**config.mk**
```make
export PLATFORM = ihp-sg13g2
export DESIGN_NAME = arbitro_mux
export DESIGN_NICKNAME = d
export VERILOG_FILES = /design/src/rtl/arbitro_mux.sv
export SDC_FILE = /design/constraint.sdc
export NUM_CORES = 1
export LEC_CHECK = 0
export BUFFER_PORTS_ARGS = -buffer_cell sg13g2_buf_1
export CELL_PAD_IN_SITES_DETAIL_PLACEMENT = 1
export CELL_PAD_IN_SITES_GLOBAL_PLACEMENT = 1
export CORE_AREA = 20 20 83 86
export CTS_BUF_LIST = sg13g2_buf_4
export DETAILED_ROUTE_END_ITERATION = 6
export DIE_AREA = 0 0 103 106
export PLACE_DENSITY_LB_ADDON = 0.2
export SYNTH_ARGS = -nofsm -noshare
export SYNTH_HDL_FRONTEND = slang
export SYNTH_SLANG_ARGS = --single-unit
```
**constraint.sdc**
```tcl
create_clock -name clock -period 1.05 [get_ports clock]
set_input_delay 0.21 -clock clock [delete_from_list [all_inputs] [get_ports clock]]
set_output_delay 0.21 -clock clock [all_outputs]
set_load 0.03 [all_outputs]
```
**src/rtl/arbitro_mux.sv**
```systemverilog
// Round-robin arbiter that drives the selector of a shared 4:1 mux from four level requests.
// Build with ARBITRO_QUOTA_EN to withdraw a grant after QUOTA cycles while another requester waits.
module arbitro_mux #(
  parameter int QUOTA        = 8,
  parameter int LARGURA_CONT = 4
) (
  input  logic       clock,
  input  logic       reset,
  input  logic [3:0] requisicao,
  output logic [3:0] concessao,
  output logic [1:0] seletor,
  output logic       ocupado
);

  typedef enum logic [1:0] {LIVRE, CONCEDIDO, GUARDA} estado_t;

  localparam logic [LARGURA_CONT-1:0] CONT_MAX = '1;

  estado_t                 r_estado;
  logic [1:0]              r_ultimo;
  logic [LARGURA_CONT-1:0] r_contador;
  logic [3:0]              r_concessao;
  logic [1:0]              r_seletor;
  logic                    r_ocupado;

  logic [1:0] w_win;
  logic [1:0] w_idx;
  logic       w_any;
  logic       w_liberar;

  assign concessao = r_concessao;
  assign seletor   = r_seletor;
  assign ocupado   = r_ocupado;

  // Scan from ultimo+1 upward; the later (lower-offset) hit overrides, so the previous owner is last.
  always_comb begin
    w_win = r_ultimo;
    w_idx = r_ultimo;
    w_any = 1'b0;
    for (int k = 4; k >= 1; k--) begin
      w_idx = r_ultimo + 2'(k);
      if (requisicao[w_idx]) begin
        w_win = w_idx;
        w_any = 1'b1;
      end
    end
  end

`ifdef ARBITRO_QUOTA_EN
  logic w_outros;
  assign w_outros  = |(requisicao & ~(4'b0001 << r_ultimo));
  assign w_liberar = !requisicao[r_ultimo] ||
                     ((r_contador == LARGURA_CONT'(QUOTA - 1)) && w_outros);
`else
  logic w_unused;
  assign w_liberar = !requisicao[r_ultimo];
  assign w_unused  = &{1'b0, r_contador, (QUOTA > 0)};
`endif

  always_ff @(posedge clock or posedge reset) begin
    if (reset) begin
      r_estado    <= LIVRE;
      r_ultimo    <= 2'd3;
      r_contador  <= '0;
      r_concessao <= 4'b0000;
      r_seletor   <= 2'b00;
      r_ocupado   <= 1'b0;
    end else begin
      case (r_estado)
        LIVRE, GUARDA: begin
          if (w_any) begin
            r_estado    <= CONCEDIDO;
            r_concessao <= 4'b0001 << w_win;
            r_seletor   <= w_win;
            r_ocupado   <= 1'b1;
            r_ultimo    <= w_win;
            r_contador  <= '0;
          end else begin
            r_estado <= LIVRE;
          end
        end
        CONCEDIDO: begin
          if (r_contador != CONT_MAX) begin
            r_contador <= r_contador + 1'b1;
          end
          // Seletor is left alone so the mux output stays put while idle.
          if (w_liberar) begin
            r_estado    <= GUARDA;
            r_concessao <= 4'b0000;
            r_ocupado   <= 1'b0;
          end
        end
        default: begin
          r_estado    <= LIVRE;
          r_concessao <= 4'b0000;
          r_ocupado   <= 1'b0;
        end
      endcase
    end
  end

endmodule

```
==> out/results.tsv <==
stage	metric	value	unit
run_status	status	finished clean	
yosys	Mapped Nets	58	
route	drt drc	0	
pwr	Static Leak	158	nW
pwr	Psw	0.000523	W
sta	minimum clock period	0.980	ns
cts	CTS root buf	buf_4	
worst_setup_path	CP startpoint kind	register	
pwr	PD cells	1510	nW/um2
grt	first-pass GRT wire length	2.99	mm
cts	clk slew on worst S/H paths	0.04	ns
route	DRT iter0 DRCs	10	
worst_hold_path	Hold Path Class	register to register	
route	wire length on Metal4	0	um
placement	placed inst area	1130	um2
finish	ANT cells	0	
worst_setup_path	CP endpoint kind	register	
cts	number of setup buffers added after CTS	0	
cts	TritonCTS Buffers	3	
finish	share of layout cells above drive strength 1	14.9	%
grt	Congestion Overflow GR	0	
sta	final setup fails	0	
die	initial cell density of the core	25.8	%
worst_setup_path	Worst setup startpoint	r_ultimo[0]	
sta	max-slew violations	0	
die	I/O pin total	13	
grt	vias in the first global route	492	
worst_setup_path	worst flop-to-flop path startpoint	r_ultimo[0]	
yosys	mapped cell area	974	um2
route	DRT Metal2 WL	980	um
finish	area grow syn2layout	21.4	%
cts	CTS tree	built	
die	Core Region	3770	um2
route	WL final	1.76	mm
yosys	Netlist cell types	20	
cts	CTS Buffer Depth	2	
placement	Detailed Place HPWL	1.44	mm
route	Via Count	415	
cts	clock insertion delay at the later pin of the skew report	0.17	ns
sta	Worst Clk Skew	0.00108	ns
finish	Fill cells	286	
sta	RSZ-0062 raised after global routing	true	
worst_setup_path	critical path, cell by cell	mux4_1 -> nand3b_1 -> nand2_2 -> nor4_1 -> a21o_1	
finish	most common cell after layout, fill and taps aside	buf_1	
yosys	top cells by area, synth	dfrbpq_1 55%, a21o_1 6.5%, o21ai_1 4.7%	
worst_setup_path	FF-to-FF path depth	5	
finish	most frequent cells in the layout	14 x buf_1, 10 x dfrbpq_1, 5 x o21ai_1, 5 x a21o_1	
pwr	combinational share of power	37.4	%
pwr	net switching fraction of the power	29.3	%
sta	Least-Margin Pin Slew	0.220	ns
route	vias per cell	5.61	
worst_setup_path	reg-to-reg setup timing slack	0.07	ns
die	Well-Tap Cells	0	
worst_setup_path	Required @ worst endpoint	1.10	ns
worst_setup_path	worst r2r dst	concessao[1]	
worst_setup_path	Critical Path Fanout Max	5	
finish	Storage cell area	541	um2
worst_setup_path	Largest stage delay, worst path	0.24	ns
route	Routed Antenna Nets	0	
pwr	clock share of power	11.0	%
grt	Overall Global Routing Usage	2.53	%
finish	Multi-input gate area	419	um2
sta	relative slew slack	91.2	%
finish	Final Cell Area	1180	um2
pwr	Reg power frac	51.6	%
grt	initial antenna violation count	0	
die	Core Rows	16	
route	DRT Pass-1 Iters	3	
pwr	Internal	0.00127	W
flow_run	maximum capacitance violations	0	
yosys	Post-Synthesis Cells	52	
route	wire per inst	23.7	um
placement	GPL Wtd Cong	0.477	
yosys	Synth area leader	dfrbpq_1	
placement	# port buffers	12	
worst_setup_path	type of the worst setup path	register to register	
route	Metal3 wire len	775	um
sta	max-fanout violation count	0	
yosys	register area share after synthesis	55.3	%
die	Die Area	10900	um2
die	Chip Height	106	um
yosys	syn_area_per_cell	18.7	um2
yosys	Synth Warn #	1	
worst_setup_path	worst endpoint data arrival time	1.03	ns
pwr	VDD IR max	16400	uV
sta	f_max	1020	MHz
worst_setup_path	CP max-delay cell	mux4_1	
cts	CTS sink cnt	11	
sta	TNS Setup	0	ns
sta	Tcrit/Tclk final	93.3	%
grt	pin count of the biggest net entering global routing	9	
yosys	Seq cells post-synth	11	
sta	Hold Fails Final Rpt	0	
cts	htree depth	1	
finish	nets	81	
die	die width	103	um
worst_setup_path	critical path endpoint	concessao[1]	
yosys	top cell type's share of synthesized area	55.3	%
## metal layers
metal | part of all wire, % | GRT usage (%) | up-vias
Metal2 | 56 | 6.25 | 175
Metal4 | 0 | 0 | 0
Metal5 | 0 | 0 | -
Metal1 | - | - | 240
Metal3 | 44 | 4.18 | 0
## metrics by stage
step | hold slack [ns] | util (%) | instances | power (W) | setup slack (ns)
3_5_place_dp | 0.244 | 30.0 | 70 | 0.00162 | -0.00255
4_1_cts | 0.257 | 31.3 | 74 | 0.00182 | 0.0445
5_1_grt | 0.268 | 31.3 | 74 | 0.00191 | -0.0423
6_report | 0.253 | 31.3 | 74 | 0.00179 | 0.0701
2_1_floorplan | 0.233 | - | 52 | 0.00136 | 0.103
3_3_place_gp | 0.244 | 30.0 | 70 | 0.00162 | -0.0108
## synth_stat cells
library cell,n
nor3_1,2
dfrbpq_1,11
mux4_1,1
and3_1,1
mux2_1,1
inv_1,3
nand3b_1,1
nand2_1,4
nand2_2,1
or3_2,1
nand2b_1,3
o21ai_1,5
a21o_1,5
nor2_1,3
mux2_2,1
and2_1,1
nor4_1,3
a21oi_1,1
nand3_1,3
nor2b_1,1
## worst min path at each step
stage / slack [ns] / cells past startpoint / end / start
2_1_floorplan: 0.23 / 1 / r_estado[1] / r_estado[1]
3_3_place_gp: 0.24 / 1 / r_estado[1] / r_estado[1]
3_5_place_dp: 0.24 / 1 / r_estado[1] / r_estado[1]
4_1_cts: 0.26 / 1 / r_estado[1] / r_estado[1]
5_1_grt: 0.27 / 1 / r_estado[1] / r_estado[1]
6_report: 0.25 / 1 / r_estado[1] / r_estado[1]
## cell families after synthesis
family | Yosys count | synth area share, %
DFF | 11 | 55.3
AOI/OAI and AO/OA | 11 | 12.1
and+or+nand+nor | 24 | 23.1
muxes | 3 | 7.82
buffers and inverters | 3 | 1.68
## area by class of cell
type / count / share of cell area (%)
inverters: 3 / 1.38
clock inverters: 1 / 0.460
repair buffers: 18 / 13.3
multi-input cells: 38 / 35.4
flip-flops and latches: 11 / 45.7
clock buffers: 3 / 3.68
## sequential cells by signal, indices dropped and copies added (netlist names)
| signal | flops |
|---|---|
| concessao | 4 |
| r_estado | 2 |
| r_ultimo | 2 |
| seletor | 2 |
| ocupado | 1 |
## worst max-delay path, delay by kind of cell, from the launching register on
family | cells | cell delay, ns
AO/OA/AOI/OAI | 1 | 0.10
AND/OR/NAND/NOR | 3 | 0.30
flip-flops | 1 | 0.22
multiplexers | 1 | 0.24
## power by group through the flow
stage                     Sequential (W)  Combinational, W  Clock (W)
after floorplan                  0.00102          0.000334          0
after global placement          0.000930          0.000686          0
after detailed placement        0.000933          0.000682          0
after CTS                       0.000930          0.000685   0.000201
after global routing            0.000947          0.000742   0.000216
final                           0.000923          0.000669   0.000197
## repair_timing
item | in CTS | in global routing
gates cloned | 0 | 0
hold endpoints to repair | 0 | 0
setup endpoints to repair | 1 | 2
resized for setup | 1 | 0
hold buffers | 0 | 0
Power figures use the tool's default switching activity.
